This run uses the IHP SG13G2 PDK with a modified .lib file. The gates' delay, capacitance and power values were changed, so the results differ from those of the original IHP SG13G2. The other PDK files (.lef, .gds, wire RC) are unchanged.

$ cat src/rtl/parallel_to_serial_lanes_if.sv
// Word-in / beat-out handshake bundle for parallel_to_serial_lanes.
// master drives words and shift_en; slave is the converter.
interface parallel_to_serial_lanes_if #(
  parameter int unsigned DATA_SIZE = 64,
  parameter int unsigned LANES     = 1
);
  logic [DATA_SIZE-1:0] data_in;
  logic                 in_valid;
  logic                 in_ready;
  logic                 shift_en;
  logic [LANES-1:0]     data_out;
  logic                 out_valid;
  logic                 last;
  logic                 busy;

  modport master (
    output data_in, in_valid, shift_en,
    input  in_ready, data_out, out_valid, last, busy
  );

  modport slave (
    input  data_in, in_valid, shift_en,
    output in_ready, data_out, out_valid, last, busy
  );
endinterface

$ cat src/rtl/parallel_to_serial_lanes.sv
// Handshaked parallel-to-serial converter: each DATA_SIZE word leaves as DATA_SIZE/LANES beats.
// Define PTS_PRELOAD_EN to add a one-word holding register so words stream without idle gaps.
module parallel_to_serial_lanes #(
  parameter int unsigned DATA_SIZE = 64,
  parameter int unsigned LANES     = 1,
  parameter bit          MSB_FIRST = 1'b0
) (
  input logic                       clk,
  input logic                       rst_n,
  parallel_to_serial_lanes_if.slave bus
);
  localparam int unsigned BEATS = DATA_SIZE / LANES;
  localparam int unsigned CntW  = $clog2(BEATS + 1);
  localparam logic [CntW-1:0] CntFull = CntW'(BEATS);
  localparam logic [CntW-1:0] CntOne  = CntW'(1);

  typedef enum logic [0:0] {StIdle, StShift} state_e;

  state_e               state_q, state_d;
  logic [DATA_SIZE-1:0] sr_q, sr_d;
  logic [CntW-1:0]      cnt_q, cnt_d;
  logic [LANES-1:0]     dout_q, dout_d;
  logic                 ov_q, ov_d;
  logic                 last_q, last_d;

  logic                 in_ready;
  logic                 accept;
  logic                 final_beat;
  logic [LANES-1:0]     beat;
  logic [DATA_SIZE-1:0] sr_shifted;

  // Emitting end of the register and the zero-filled shift toward it.
  if (MSB_FIRST) begin : g_msb_first
    assign beat       = sr_q[DATA_SIZE-1 -: LANES];
    assign sr_shifted = sr_q << LANES;
  end else begin : g_lsb_first
    assign beat       = sr_q[LANES-1:0];
    assign sr_shifted = sr_q >> LANES;
  end

`ifdef PTS_PRELOAD_EN
  logic [DATA_SIZE-1:0] hold_q, hold_d;
  logic                 full_q, full_d;

  assign in_ready = rst_n && ((state_q == StIdle) || !full_q);
`else
  assign in_ready = rst_n && (state_q == StIdle);
`endif

  assign accept     = bus.in_valid && in_ready;
  assign final_beat = (state_q == StShift) && bus.shift_en && (cnt_q == CntOne);

  always_comb begin
    state_d = state_q;
    sr_d    = sr_q;
    cnt_d   = cnt_q;
    dout_d  = dout_q;
    ov_d    = 1'b0;
    last_d  = 1'b0;
`ifdef PTS_PRELOAD_EN
    hold_d  = hold_q;
    full_d  = full_q;
`endif

    unique case (state_q)
      StIdle: begin
        if (accept) begin
          sr_d    = bus.data_in;
          cnt_d   = CntFull;
          state_d = StShift;
        end
      end

      StShift: begin
        if (bus.shift_en) begin
          dout_d = beat;
          ov_d   = 1'b1;
          last_d = final_beat;
          sr_d   = sr_shifted;
          cnt_d  = cnt_q - 1'b1;
        end
`ifdef PTS_PRELOAD_EN
        // On the final beat the next word comes from the holding register first,
        // otherwise straight from the input; a word accepted mid-word is parked.
        if (final_beat) begin
          if (full_q) begin
            sr_d   = hold_q;
            cnt_d  = CntFull;
            full_d = 1'b0;
          end else if (accept) begin
            sr_d  = bus.data_in;
            cnt_d = CntFull;
          end else begin
            state_d = StIdle;
          end
        end else if (accept) begin
          hold_d = bus.data_in;
          full_d = 1'b1;
        end
`else
        if (final_beat) begin
          state_d = StIdle;
        end
`endif
      end

      default: state_d = StIdle;
    endcase
  end

  always_ff @(posedge clk) begin
    if (!rst_n) begin
      state_q <= StIdle;
      sr_q    <= '0;
      cnt_q   <= '0;
      dout_q  <= '0;
      ov_q    <= 1'b0;
      last_q  <= 1'b0;
    end else begin
      state_q <= state_d;
      sr_q    <= sr_d;
      cnt_q   <= cnt_d;
      dout_q  <= dout_d;
      ov_q    <= ov_d;
      last_q  <= last_d;
    end
  end

`ifdef PTS_PRELOAD_EN
  always_ff @(posedge clk) begin
    if (!rst_n) begin
      hold_q <= '0;
      full_q <= 1'b0;
    end else begin
      hold_q <= hold_d;
      full_q <= full_d;
    end
  end
`endif

  assign bus.in_ready  = in_ready;
  assign bus.data_out  = dout_q;
  assign bus.out_valid = ov_q;
  assign bus.last      = last_q;
  assign bus.busy      = (state_q == StShift);

endmodule

$ cat src/flat_wrapper.sv
// flat-port wrapper written by rule: the top's interface ports become plain ports
module parallel_to_serial_lanes_flat 
#(
  parameter int unsigned DATA_SIZE = 64,
  parameter int unsigned LANES     = 1,
  parameter bit          MSB_FIRST = 1'b0
)
  (clk, rst_n, bus_data_in, bus_in_valid, bus_shift_en, bus_in_ready, bus_data_out, bus_out_valid, bus_last, bus_busy);
  parallel_to_serial_lanes_if #(.DATA_SIZE(DATA_SIZE), .LANES(LANES)) bus_i ();
  input logic clk;
  input logic rst_n;
  input wire logic [$bits(bus_i.data_in)-1:0] bus_data_in;
  input wire logic [$bits(bus_i.in_valid)-1:0] bus_in_valid;
  input wire logic [$bits(bus_i.shift_en)-1:0] bus_shift_en;
  output wire logic [$bits(bus_i.in_ready)-1:0] bus_in_ready;
  output wire logic [$bits(bus_i.data_out)-1:0] bus_data_out;
  output wire logic [$bits(bus_i.out_valid)-1:0] bus_out_valid;
  output wire logic [$bits(bus_i.last)-1:0] bus_last;
  output wire logic [$bits(bus_i.busy)-1:0] bus_busy;
  assign bus_i.data_in = bus_data_in;
  assign bus_i.in_valid = bus_in_valid;
  assign bus_i.shift_en = bus_shift_en;
  assign bus_in_ready = bus_i.in_ready;
  assign bus_data_out = bus_i.data_out;
  assign bus_out_valid = bus_i.out_valid;
  assign bus_last = bus_i.last;
  assign bus_busy = bus_i.busy;
  parallel_to_serial_lanes #(.DATA_SIZE(DATA_SIZE), .LANES(LANES), .MSB_FIRST(MSB_FIRST)) u_core (.clk(clk), .rst_n(rst_n), .bus(bus_i));
endmodule
$ cat config.mk
export PLATFORM = ihp-sg13g2
export DESIGN_NAME = parallel_to_serial_lanes_flat
export DESIGN_NICKNAME = d
export VERILOG_FILES = /design/src/rtl/parallel_to_serial_lanes_if.sv /design/src/rtl/parallel_to_serial_lanes.sv /design/src/flat_wrapper.sv
export SDC_FILE = /design/constraint.sdc
export NUM_CORES = 1
export LEC_CHECK = 0
export ABC_AREA = 1
export BUFFER_PORTS_ARGS = -buffer_cell sg13g2_buf_2
export CAP_MARGIN = 10
export CORE_ASPECT_RATIO = 0.5
export CORE_MARGIN = 20
export CORE_UTILIZATION = 50
export CTS_CLUSTER_DIAMETER = 50
export DETAILED_ROUTE_END_ITERATION = 7
export LIB_FILES = /design/modified/sg13g2_stdcell_typ_1p20V_25C.lib
export PLACE_DENSITY = 0.71
export SYNTH_ARGS = -nofsm -noshare
export SYNTH_HDL_FRONTEND = slang
export SYNTH_SLANG_ARGS = --single-unit
$ cat constraint.sdc
create_clock -name clk -period 0.84 [get_ports clk]
set_input_delay 0.042 -clock clk [delete_from_list [all_inputs] [get_ports clk]]
set_output_delay 0.042 -clock clk [all_outputs]
set_load 0.02 [all_outputs]
$ cat ihp-sg13g2_excerpts/config.mk
# Excerpt of ihp-sg13g2/config.mk
# A value set with ?= is a default, which the design's own settings replace.
export DONT_USE_CELLS += \
sg13g2_lgcp_1 \
sg13g2_sighold \
sg13g2_slgcp_1 \
sg13g2_dfrbp_2
export CORE_MARGIN ?= 17.5
export PLACE_DENSITY ?= 0.65
export MIN_ROUTING_LAYER    ?= Metal2
export MAX_ROUTING_LAYER    ?= Metal5
$ cat ihp-sg13g2_excerpts/tech.lef
# Excerpt of ihp-sg13g2/lef/sg13g2_tech.lef
LAYER Metal1
  TYPE ROUTING ;
  DIRECTION HORIZONTAL ;
  PITCH 0.42 ;
  WIDTH 0.16 ;
END Metal1
LAYER Metal2
  TYPE ROUTING ;
  DIRECTION VERTICAL ;
  PITCH 0.48 ;
  WIDTH 0.20 ;
END Metal2
LAYER Metal3
  TYPE ROUTING ;
  DIRECTION HORIZONTAL ;
  PITCH 0.42 ;
  WIDTH 0.20 ;
END Metal3
LAYER Metal4
  TYPE ROUTING ;
  DIRECTION VERTICAL ;
  PITCH 0.48 ;
  WIDTH 0.20 ;
END Metal4
LAYER Metal5
  TYPE ROUTING ;
  DIRECTION HORIZONTAL ;
  PITCH 0.42 ;
  WIDTH 0.20 ;
END Metal5
# Excerpt of ihp-sg13g2/lef/sg13g2_stdcell.lef
SITE CoreSite
  CLASS CORE ;
  SIZE 0.48 BY 3.78 ;
END CoreSite
$ cat ihp-sg13g2_excerpts/setRC.tcl
# Excerpt of ihp-sg13g2/setRC.tcl
# kohm/um and pF/um, for estimates until the routed wires are extracted.
set_layer_rc -layer Metal2 -resistance 2.53519E-03 -capacitance 1.69121E-04
set_layer_rc -layer Metal3 -resistance 1.54329E-03 -capacitance 1.82832E-04
set_layer_rc -layer Metal4 -resistance 6.31424E-04 -capacitance 1.66454E-04
set_layer_rc -layer Metal5 -resistance 6.84051E-04 -capacitance 8.57431E-05
set_wire_rc -signal -resistance 2.07259E-03 -capacitance 1.73072E-04
set_wire_rc -clock -resistance 2.48603E-03 -capacitance 1.44812E-04
$ cat ihp-sg13g2_excerpts/modified/cells.lib
/* modified .lib (not the original values) */
/* An excerpt, not the whole library; the values are the modified ones that the flow read. Cells:
   for some kinds of gate, the type with the most instances after synthesis (run 1). It also covers
   part of the worst setup path after synthesis (run 1). Delay tables are given for some arcs of
   that path, cut to the rows and columns near its slews and loads. Of an arc's conditions, only
   those that set its delay on the path are kept. The other tables are samples, cut to their first
   index points. Everything else is left out. */
/* /design/modified/sg13g2_stdcell_typ_1p20V_25C.lib (modified) */
library (sg13g2_stdcell_typ_1p20V_25C) {
  delay_model : table_lookup;
  capacitive_load_unit (1,pf);
  leakage_power_unit : "1pW";
  time_unit : "1ns";
  voltage_unit : "1V";
  input_threshold_pct_fall : 50;
  input_threshold_pct_rise : 50;
  nom_voltage : 1.2;
  output_threshold_pct_fall : 50;
  output_threshold_pct_rise : 50;
  slew_lower_threshold_pct_fall : 20;
  slew_lower_threshold_pct_rise : 20;
  slew_upper_threshold_pct_fall : 80;
  slew_upper_threshold_pct_rise : 80;
  power_lut_template (POWER_7x7ds1) {
    variable_1 : input_transition_time;
    variable_2 : total_output_net_capacitance;
  }
  lu_table_template (TIMING_DELAY_7x7ds1) {
    variable_1 : input_net_transition;
    variable_2 : total_output_net_capacitance;
  }
  power_lut_template (passive_POWER_7x1ds1) {
    variable_1 : input_transition_time;
  }
  cell (sg13g2_a21oi_1) {
    area : 9.072;
    cell_leakage_power : 152.254;
    pin (Y) {
      direction : "output";
      function : "!((A1*A2)+B1)";
    }
    pin (A1) {
      direction : "input";
      capacitance : 0.00250155;
    }
    pin (A2) {
      direction : "input";
      capacitance : 0.00253108;
    }
    pin (B1) {
      direction : "input";
      capacitance : 0.00238898;
    }
  }
  cell (sg13g2_a21oi_2) {
    area : 14.5152;
    pin (Y) {
      direction : "output";
      function : "!((A1*A2)+B1)";
      timing () {
        related_pin : "B1";
        timing_sense : negative_unate;
        timing_type : combinational;
        when : "(A1 * !A2)";
        cell_fall (TIMING_DELAY_7x7ds1) {
          index_1 ("0.0186, 0.0966");
          index_2 ("0.001, 0.0468");
          values ( \
            "0.0190386, 0.0702143", \
            "0.0374893, 0.113989" \
          );
        }
      }
    }
    pin (A1) {
      direction : "input";
      capacitance : 0.00482482;
    }
    pin (A2) {
      direction : "input";
      capacitance : 0.00504663;
    }
    pin (B1) {
      direction : "input";
      capacitance : 0.00468129;
    }
  }
  cell (sg13g2_buf_16) {
    area : 45.36;
    pin (X) {
      direction : "output";
      function : "A";
      timing () {
        related_pin : "A";
        timing_sense : positive_unate;
        timing_type : combinational;
        cell_fall (TIMING_DELAY_7x7ds1) {
          index_1 ("0.0186, 0.0966, 0.174");
          index_2 ("0.001, 0.3744");
          values ( \
            "0.0435548, 0.0893964", \
            "0.0691083, 0.115843", \
            "0.0860747, 0.134218" \
          );
        }
      }
    }
    pin (A) {
      direction : "input";
      capacitance : 0.0146629;
    }
  }
  cell (sg13g2_buf_2) {
    area : 9.072;
    cell_leakage_power : 319.519;
    pin (X) {
      direction : "output";
      function : "A";
    }
    pin (A) {
      direction : "input";
      capacitance : 0.00225256;
    }
  }
  cell (sg13g2_dfrbpq_1) {
    area : 48.9888;
    cell_leakage_power : 546.252;
    pin (Q) {
      direction : "output";
      function : "IQ";
      timing () {
        related_pin : "CLK";
        timing_sense : non_unate;
        timing_type : rising_edge;
        cell_rise (TIMING_DELAY_7x7ds1) {
          index_1 ("0.0186, 0.0966");
          index_2 ("0.001, 0.0234, 0.039");
          values ( \
            "0.114108, 0.161736, 0.193357", \
            "0.141535, 0.189582, 0.221288" \
          );
        }
      }
    }
    pin (CLK) {
      direction : "input";
      capacitance : 0.00232653;
      internal_power () {
        rise_power (passive_POWER_7x1ds1) {
          index_1 ("0.0186, 0.0966");
          values ( \
            "0.012041, 0.0116199" \
          );
        }
      }
    }
    pin (D) {
      direction : "input";
      capacitance : 0.00119248;
    }
    pin (RESET_B) {
      direction : "input";
      capacitance : 0.00427279;
    }
    ff (IQ,IQN) {
      clear : "RESET_B'";
      clocked_on : "CLK";
      next_state : "D";
    }
  }
  cell (sg13g2_inv_1) {
    area : 5.4432;
    cell_leakage_power : 127.266;
    pin (Y) {
      direction : "output";
      function : "!(A)";
      timing () {
        related_pin : "A";
        timing_sense : negative_unate;
        timing_type : combinational;
        cell_fall (TIMING_DELAY_7x7ds1) {
          index_1 ("0.0186, 0.0966");
          index_2 ("0.001, 0.0234");
          values ( \
            "0.0141175, 0.0512252", \
            "0.0281758, 0.0836735" \
          );
        }
      }
    }
    pin (A) {
      direction : "input";
      capacitance : 0.00298215;
    }
  }
  cell (sg13g2_mux2_1) {
    area : 18.144;
    cell_leakage_power : 278.363;
    pin (X) {
      direction : "output";
      function : "(!S*A0)+(S*A1)";
      timing () {
        related_pin : "A0";
        timing_sense : positive_unate;
        timing_type : combinational;
        cell_rise (TIMING_DELAY_7x7ds1) {
          index_1 ("0.0186, 0.0966, 0.174");
          index_2 ("0.001, 0.0234");
          values ( \
            "0.0894269, 0.169364", \
            "0.129626, 0.209939", \
            "0.156981, 0.238305" \
          );
        }
      }
      internal_power () {
        related_pin : "S";
        rise_power (POWER_7x7ds1) {
          index_1 ("0.0186, 0.0966, 0.174");
          index_2 ("0.001, 0.0234, 0.039");
          values ( \
            "0.00880447, 0.00917365, 0.00920032", \
            "0.00871587, 0.00906633, 0.00912298", \
            "0.0086856, 0.00896739, 0.00902714" \
          );
        }
      }
    }
    pin (A0) {
      direction : "input";
      capacitance : 0.00216883;
    }
    pin (A1) {
      direction : "input";
      capacitance : 0.00225;
    }
    pin (S) {
      direction : "input";
      capacitance : 0.00393924;
    }
  }
  cell (sg13g2_nand2_1) {
    area : 7.2576;
    cell_leakage_power : 133.243;
    pin (Y) {
      direction : "output";
      function : "!(A*B)";
    }
    pin (A) {
      direction : "input";
      capacitance : 0.00317452;
    }
    pin (B) {
      direction : "input";
      capacitance : 0.00327593;
    }
  }
  cell (sg13g2_nand2_2) {
    area : 10.8864;
    pin (Y) {
      direction : "output";
      function : "!(A*B)";
      timing () {
        related_pin : "A";
        timing_sense : negative_unate;
        timing_type : combinational;
        cell_fall (TIMING_DELAY_7x7ds1) {
          index_1 ("0.0186, 0.0966");
          index_2 ("0.001, 0.0468");
          values ( \
            "0.0227624, 0.105359", \
            "0.0399046, 0.139306" \
          );
        }
      }
    }
    pin (A) {
      direction : "input";
      capacitance : 0.00615078;
    }
    pin (B) {
      direction : "input";
      capacitance : 0.00628444;
    }
  }
  cell (sg13g2_nor2_1) {
    area : 7.2576;
    cell_leakage_power : 128.531;
    pin (Y) {
      direction : "output";
      function : "!(A+B)";
      timing () {
        related_pin : "A";
        timing_sense : negative_unate;
        timing_type : combinational;
        cell_rise (TIMING_DELAY_7x7ds1) {
          index_1 ("0.0186, 0.0966, 0.174");
          index_2 ("0.001, 0.0234");
          values ( \
            "0.0427869, 0.176375", \
            "0.0669228, 0.208121", \
            "0.0800374, 0.23582" \
          );
        }
      }
    }
    pin (A) {
      direction : "input";
      capacitance : 0.00264539;
    }
    pin (B) {
      direction : "input";
      capacitance : 0.00253958;
    }
  }
  cell (sg13g2_o21ai_1) {
    area : 9.072;
    cell_leakage_power : 153.234;
    pin (Y) {
      direction : "output";
      function : "!((A1+A2)*B1)";
      timing () {
        related_pin : "A2";
        timing_sense : negative_unate;
        timing_type : combinational;
        cell_rise (TIMING_DELAY_7x7ds1) {
          index_1 ("0.0186, 0.0966, 0.174");
          index_2 ("0.001, 0.0234, 0.039");
          values ( \
            "0.057899, 0.2142, 0.320499", \
            "0.0870184, 0.249472, 0.356119", \
            "0.107457, 0.283927, 0.391007" \
          );
        }
      }
      internal_power () {
        related_pin : "B1";
        rise_power (POWER_7x7ds1) {
          index_1 ("0.0186, 0.0966");
          index_2 ("0.001, 0.0234, 0.039");
          values ( \
            "0.00239933, 0.00312693, 0.00311613", \
            "0.00218205, 0.00279254, 0.00284775" \
          );
        }
      }
    }
    pin (A1) {
      direction : "input";
      capacitance : 0.00384357;
    }
    pin (A2) {
      direction : "input";
      capacitance : 0.00380828;
    }
    pin (B1) {
      direction : "input";
      capacitance : 0.00365898;
    }
  }
  cell (sg13g2_tiehi) {
    area : 7.2576;
    cell_leakage_power : 69.0987;
    pin (L_HI) {
      direction : "output";
      function : "1";
    }
  }
  cell (sg13g2_xnor2_1) {
    area : 14.5152;
    cell_leakage_power : 198.662;
    pin (Y) {
      direction : "output";
      function : "!(A^B)";
      timing () {
        related_pin : "A";
        timing_sense : non_unate;
        timing_type : combinational;
        cell_rise (TIMING_DELAY_7x7ds1) {
          index_1 ("0.0186, 0.0966");
          index_2 ("0.001, 0.0234");
          values ( \
            "0.0369893, 0.126762", \
            "0.0557177, 0.148636" \
          );
        }
      }
    }
    pin (A) {
      direction : "input";
      capacitance : 0.00612775;
    }
    pin (B) {
      direction : "input";
      capacitance : 0.00554626;
    }
  }
}
# results with the modified .lib
Use of the excerpt's cells after synthesis (run 1)
{"lib_cell": "dfrbpq_1", "count": 75, "area_um2": 3674.2}
{"lib_cell": "inv_1", "count": 73, "area_um2": 397.4}
{"lib_cell": "o21ai_1", "count": 67, "area_um2": 607.8}
{"lib_cell": "mux2_1", "count": 63, "area_um2": 1143.1}
{"lib_cell": "a21oi_1", "count": 40, "area_um2": 362.9}
{"lib_cell": "a21oi_2", "count": 33, "area_um2": 479.0}
{"lib_cell": "nand2_1", "count": 11, "area_um2": 79.8}
{"lib_cell": "buf_2", "count": 10, "area_um2": 90.7}
{"lib_cell": "nor2_1", "count": 6, "area_um2": 43.5}
{"lib_cell": "buf_16", "count": 5, "area_um2": 226.8}
{"lib_cell": "nand2_2", "count": 3, "area_um2": 32.7}
{"lib_cell": "xnor2_1", "count": 1, "area_um2": 14.5}
{"lib_cell": "tiehi", "count": 1, "area_um2": 7.3}
{"lib_cell": "other types (10)", "count": 30, "area_um2": 386.5}
{"lib_cell": "all cells", "count": 418, "area_um2": 7546.1}

Worst setup path after synthesis (run 1), arc by arc
OpenSTA, ideal clock, no wires.
{"block": "synth_path_start", "path_type": "reg-to-reg", "launch_clk_at_ns": 0.0000}
{"lib_cell": "dfrbpq_1", "pins": "CLK->Q", "edge_in_out": "rise->rise", "in_slew_ns": 0.0000, "fanout": 2, "load_pF": 0.0275, "arc_delay_ns": 0.1634, "t_out_ns": 0.1634}
{"lib_cell": "buf_8", "pins": "A->X", "edge_in_out": "rise->rise", "in_slew_ns": 0.0872, "fanout": 6, "load_pF": 0.0195, "arc_delay_ns": 0.0666, "t_out_ns": 0.2300}
{"lib_cell": "inv_1", "pins": "A->Y", "edge_in_out": "rise->fall", "in_slew_ns": 0.0182, "fanout": 1, "load_pF": 0.0031, "arc_delay_ns": 0.0176, "t_out_ns": 0.2475}
{"lib_cell": "nand3_1", "pins": "A->Y", "edge_in_out": "fall->rise", "in_slew_ns": 0.0117, "fanout": 1, "load_pF": 0.0075, "arc_delay_ns": 0.0340, "t_out_ns": 0.2815}
{"lib_cell": "buf_8", "pins": "A->X", "edge_in_out": "rise->rise", "in_slew_ns": 0.0383, "fanout": 6, "load_pF": 0.0230, "arc_delay_ns": 0.0511, "t_out_ns": 0.3326}
{"lib_cell": "nand2_2", "pins": "A->Y", "edge_in_out": "rise->fall", "in_slew_ns": 0.0178, "fanout": 5, "load_pF": 0.0386, "arc_delay_ns": 0.0903, "t_out_ns": 0.4230}
{"lib_cell": "buf_16", "pins": "A->X", "edge_in_out": "fall->fall", "in_slew_ns": 0.1021, "fanout": 10, "load_pF": 0.0776, "arc_delay_ns": 0.0799, "t_out_ns": 0.5029}
{"lib_cell": "buf_16", "pins": "A->X", "edge_in_out": "fall->fall", "in_slew_ns": 0.0227, "fanout": 10, "load_pF": 0.0432, "arc_delay_ns": 0.0501, "t_out_ns": 0.5530}
{"lib_cell": "o21ai_1", "pins": "A2->Y", "edge_in_out": "fall->rise", "in_slew_ns": 0.0167, "fanout": 1, "load_pF": 0.0048, "arc_delay_ns": 0.0837, "t_out_ns": 0.6367}
{"lib_cell": "a21oi_2", "pins": "B1->Y", "edge_in_out": "rise->fall", "in_slew_ns": 0.0831, "fanout": 1, "load_pF": 0.0012, "arc_delay_ns": 0.0346, "t_out_ns": 0.6713}
{"block": "synth_path_end", "arrival_time_ns": 0.6713, "t_required_ns": 0.7517, "setup_slack_ns": 0.0804}

# results with the modified .lib
==> results of run 1 <==
worst max path at each step:
stage,startpoint,to,slack (ns),cells past startpoint
final,u_core.bus.busy,u_core.sr_q[23],0.07,5
after global routing,u_core.bus.busy,u_core.sr_q[24],0.0009,5
after CTS,u_core.bus.busy,u_core.sr_q[23],0.05,5
after detailed placement,u_core.bus.busy,u_core.sr_q[23],0.04,5
after global placement,u_core.bus.busy,u_core.sr_q[22],0.08,5
after floorplan,u_core.bus.busy,u_core.sr_q[41],0.08,9
state kept, by name, indices dropped and copies added, names as in the netlist:
name and count:
u_core.cnt_q 7, u_core.sr_q 64, u_core.bus.busy 1, u_core.bus.data_out 1
u_core.bus.last 1, u_core.bus.out_valid 1
area by class of cell:
type / instances / area share
multi-input combinational: 236 / 0.3050
sequential: 75 / 0.3896
timing repair buffer: 132 / 0.1197
clock buffer: 22 / 0.08428
tie: 75 / 0.05773
inverter: 75 / 0.04368
power breakdown:
group          internal [mW]  total, mW  switching [mW]
combinational          0.708       1.33           0.626
sequential              5.81       5.94           0.131
clock                   3.67       4.70            1.03
cell families (layout without fill, tap and decap cells):
family | Yosys count | after routing | synth area share
compound gates | 140 | 140 | 0.1921
mux | 63 | 63 | 0.1515
other cells | 1 | 75 | 0.0009618
xor+xnor | 1 | 1 | 0.001924
flops | 75 | 75 | 0.4869
buf+inv | 106 | 229 | 0.1310
simple gates | 32 | 32 | 0.03559
stage by stage:
step | hold WS [ns] | cell area, um2 | setup slack [ns] | util
floorplan | 0.1322 | 8083 | 0.08044 | -
global placement | 0.1897 | 8606 | 0.08415 | 0.5972
detailed placement | 0.1898 | 8606 | 0.04325 | 0.5972
CTS | 0.01106 | 9417 | 0.04971 | 0.6535
global route | 0.02047 | 9429 | 0.0008701 | 0.6544
finish | 0.02164 | 9429 | 0.06742 | 0.6544
cells in the final DEF, fill, tap and decap left out:
cell type,count
a21oi_1,40
a21oi_2,33
buf_1,42
buf_16,16
buf_2,94
buf_8,1
dfrbpq_1,75
dlygate4sd3_1,1
inv_1,73
inv_2,2
mux2_1,63
nand2_1,11
nand2_2,3
nand2b_1,1
nand3_1,7
nand4_1,1
nor2_1,6
nor2_2,1
nor2b_1,1
nor3_1,1
o21ai_1,67
tiehi,75
xnor2_1,1
worst max-delay path, stage by stage, from the launching register on:
cell and delay [ns]:
dfrbpq_1 0.16, buf_1 0.11, buf_1 0.13, mux2_1 0.22, inv_1 0.03, a21oi_2 0.04
routing by layer:
layer   wire length, um  vias to the layer above
Metal1                -                     1764
Metal2             6765                     1252
Metal3             5352                       30
Metal4              131                        0
Metal5                0                        -
repair_timing:
action,CTS,global route
setup buffers,0,1
hold buffers,1,0
endpoints found under the setup margin,0,3
gates resized for setup,0,3
endpoints found under the hold margin,1,0
==> impl_metrics.ini, run 1 <==
[floorplanning]
core_area_um2 = 14410
nWellTaps = 0
die_x_um = 213.7
initial_utilization = 0.5237
die_area_um2 = 27120
io_pins = 73
rows = 22
die_y_um = 126.9

[logic_synthesis]
synthTopCellsByCount = 75 x dfrbpq_1, 73 x inv_1, 67 x o21ai_1, 63 x mux2_1, 40 x a21oi_1
synth_most_common_cell = dfrbpq_1
synth.area.top_cells = dfrbpq_1 49%, mux2_1 15%, o21ai_1 8.1%
ys_seq_elements = 75
yosysSeqAreaShare = 0.4869
synth_area_um2 = 7546
yosys_warnings = 1
syn_avg_cell_area_um2 = 18.05
yosysTopAreaCell = dfrbpq_1
netlist_instances = 418
ys.flop_type = dfrbpq_1
ys_types = 23
synth_top_area_frac = 0.4869

[layout]
insertedDiodeCount = 0
fill_cells = 733
nets = 680
multi_input_comb_area_um2 = 2876
syn_to_final_growth_pct = 24.96
ff_latch_area_um2 = 3674
drive_gt1_frac = 0.2439
final_cells = 615

[grt]
grt_use_metal4 = 0.0006727
grt.overflow.total = 0
grt_use_metal2 = 0.1519
top_usage_layer = Metal2
grt_pass1_vias = 3342
grtUsagemetal3 = 0.1034
antenna_found_initial = 0
grt_usage = 0.06253
grt_pass1_wl_mm = 19.32
grt_max_degree = 17

[cts]
path_clk_slew_ns = 0.02
clock_latency_ns = 0.18
cts_tree = done
cts_buffer_depth = 2
cts-root-buf = buf_8
h-tree-depth = 4
cts_buffers = 17
clock_sinks = 75

[drt]
num_vias = 3046
avgViaCountPerCell = 4.953
dr.pass1.iters = 4
ant_nets = 0
wl_per_cell_um = 19.92
drt_wl_total_mm = 12.25
drt-initial-drc-count = 69
remaining_drc_errors = 0

[placed_design]
gp_congestion = 0.4990
place_inst = 591
port_buffers = 72
dp_hpwl_mm = 9.716

[min_path]
holdPathStages = 3
holdPathEnd = u_core.sr_q[8]
hold_path_class = input pin to flop
holdCritStartpoint = rst_n

[power_and_ir_drop]
p_leak_nw = 470.2
ir_drop_mv = 12.94
power.density_nw_per_um2 = 1270
total_power_mw = 11.98

[worst_setup_path]
end_kind = flop
ff2ff_path_depth = 5
cp.required_ns = 0.93
timing.rr.end = u_core.sr_q[23]
cp.arrival_ns = 0.86
crit_fanout = 7
critical_path_class = flop to flop
start_kind = flop
r2r_slack_ns = 0.07
r2r_start = u_core.bus.busy

[timing]
fin_worst_skew_ns = 0.006289
drv_fanout = 1
clock.fmax_mhz = 1294
period_share = 0.9197
hold_viol_final = 0
worst_slew_pin_slew_ns = 0.1760
max_slew_margin = 0.9298
fin_setup_tns_ns = 0
slew_violations = 0
setup_violations = 0
rsz0062_at_grt = no
finalCriticalPeriod_ns = 0.7726

[run_status]
violations = fanout limit
outcome = complete, but fails checks

[job]
maxCapViolations = 0
Note: power is estimated with default switching activity, not from simulation.
==> run 2: changes to the inputs <==
--- a/config.mk
+++ b/config.mk
@@ -5,7 +5,6 @@
 export SDC_FILE = /design/constraint.sdc
 export NUM_CORES = 1
 export LEC_CHECK = 0
-export ABC_AREA = 1
 export BUFFER_PORTS_ARGS = -buffer_cell sg13g2_buf_2
 export CAP_MARGIN = 10
 export CORE_ASPECT_RATIO = 0.5
# results with the modified .lib
==> impl_metrics.ini, run 2 <==
[run_status]
outcome = complete, but fails checks
violations = fanout limit

[drt]
dr.pass1.iters = 4
wl_metal4_um = 55
wl_metal3_mm = 5.649
num_vias = 3073
drt-initial-drc-count = 91
avgViaCountPerCell = 4.989
drt_wl_total_mm = 12.83
wl_per_cell_um = 20.83
ant_nets = 0
wl_metal2_mm = 7.129
remaining_drc_errors = 0

[layout]
multi_input_comb_area_um2 = 3796
mostFrequentLayoutCell = buf_2
largest_register = u_core.sr_q
largest_reg_flops = 64
nets = 681
insertedDiodeCount = 0
fill_cells = 728
syn_to_final_growth_pct = 25.59
ff_latch_area_um2 = 3674
final_cells = 616
design_area_um2 = 10050
drive_gt1_frac = 0.3636
layout_common_cells = 102 x buf_2, 75 x dfrbpq_1, 75 x tiehi, 64 x mux2_1, 63 x nor3_2
reg_top3 = u_core.sr_q (64), u_core.cnt_q (7)

[placed_design]
gp_congestion = 0.4973
port_buffers = 72
dp_hpwl_mm = 10.18
dpl_worst_slack_ns = 0.003505
place_inst = 589
post_dp_cell_area_um2 = 9145

[logic_synthesis]
syn_avg_cell_area_um2 = 19.48
ys_seq_elements = 75
ys_types = 26
ys.flop_type = dfrbpq_1
synthTopCellsByCount = 75 x dfrbpq_1, 64 x mux2_1, 64 x nor2b_1, 63 x nor3_2, 51 x nor2_1
yosys_warnings = 1
yosysSeqAreaShare = 0.4590
synth_top_area_frac = 0.4590
synth_area_um2 = 8005
netlist_instances = 411
synth_most_common_cell = dfrbpq_1
synth.area.top_cells = dfrbpq_1 46%, mux2_1 15%, nor3_2 13%
yosysTopAreaCell = dfrbpq_1

[floorplanning]
die_area_um2 = 28350
nWellTaps = 0
initial_utilization = 0.5391
die_y_um = 129.5
die_x_um = 218.9
io_pins = 73
rows = 22
core_area_um2 = 14850

[cts]
cts-root-buf = buf_8
h-tree-depth = 4
clock_sinks = 75
cts_buffers = 17
path_clk_slew_ns = 0.02
clock_latency_ns = 0.18
cts_tree = done
cts_buffer_depth = 2

[timing]
drv_fanout = 1
slew_violations = 0
clock.fmax_mhz = 1256
hold_viol_final = 0
max_slew_margin = 0.9239
finalCriticalPeriod_ns = 0.7965
setup_violations = 0
worst_slew_pin_slew_ns = 0.1909
fin_worst_skew_ns = 0.004766
fin_setup_tns_ns = 0
whs_ns = 0.05074
fin_ws_ns = 0.04351
period_share = 0.9482

[power_and_ir_drop]
p_leak_nw = 465.7
ir_drop_mv = 13.35
power.density_nw_per_um2 = 1173

[worst_setup_path]
cp.required_ns = 0.93
critical_path_class = flop to flop
cp.arrival_ns = 0.88
path_cells = and2_1 > a21oi_2 > buf_2 > buf_2 > buf_1 > nor2b_2 > nor3_2
end_kind = flop
max_stage_delay_ns = 0.14
critPathMostFrequentCell = buf_2
crit_fanout = 8
start_kind = flop
slowest_stage = dfrbpq_1

[grt]
grt.overflow.total = 0
grt_pass1_wl_mm = 20.79
grt_pass1_vias = 3534
grt_usage = 0.06366
antenna_found_initial = 0
grt_max_degree = 17

[job]
maxCapViolations = 0

[min_path]
hold_path_class = input pin to flop
[run 2: cells by family after synthesis]
family | count (synthesis) | synth area share
multiplexers | 64 | 0.1451
flip-flops | 75 | 0.4590
AND/OR/NAND/NOR | 223 | 0.3080
other | 1 | 0.0009066
AO/OA/AOI/OAI | 13 | 0.01631
buffers and inverters | 35 | 0.07072
[run 2: final timing paths]
check,from,end,slack (ns),cells after the start
hold reg to reg,u_core.sr_q[0],u_core.bus.data_out,0.22,2
hold / removal,bus_shift_en,u_core.bus.out_valid,0.05,3
setup reg to reg,u_core.bus.busy,u_core.sr_q[21],0.04,7
setup / recovery,u_core.bus.busy,u_core.sr_q[21],0.04,7
[run 2: worst max-delay path: cells and delay by family (launching register included)]
kind / cells / cell delay (ns)
AND/OR/NAND/NOR: 3 / 0.32
buffers and inverters: 3 / 0.21
flip-flops: 1 / 0.14
AO/OA/AOI/OAI: 1 / 0.04
[run 2: cell type report]
cell class / count / share of cell area
Sequential cell: 75 / 0.3655
Timing Repair Buffer: 140 / 0.1216
Multi-Input combinational cell: 300 / 0.3775
Clock buffer: 22 / 0.07905
Inverter: 4 / 0.002166
Tie cell: 75 / 0.05414
[run 2: stage by stage]
stage / utilization / power [mW]
after floorplan: - / 6.824
final: 0.6771 / 11.79
after global placement: 0.6158 / 7.012
after global routing: 0.6771 / 12.14
after CTS: 0.6705 / 11.83
after detailed placement: 0.6158 / 7.039
[run 2: per-layer routing]
metal   GRT usage  share of wire  vias up
Metal1          -              -     1762
Metal2     0.1589           0.56     1295
Metal3     0.1035           0.44       16
Metal4          0         0.0043        0
Metal5          0              0        -
[run 2: what timing repair did]
item                       4_1_cts  5_1_grt
gates resized for setup          0       20
hold endpoints to repair         1        0
hold buffers                     1        0
setup buffers                    0        4
setup endpoints to repair        0       50
[run 2: power by group]
part | total [mW] | internal (mW) | switching, mW
logic | 1.27 | 0.748 | 0.522
registers | 5.79 | 5.69 | 0.0973
clock network | 4.73 | 3.67 | 1.07
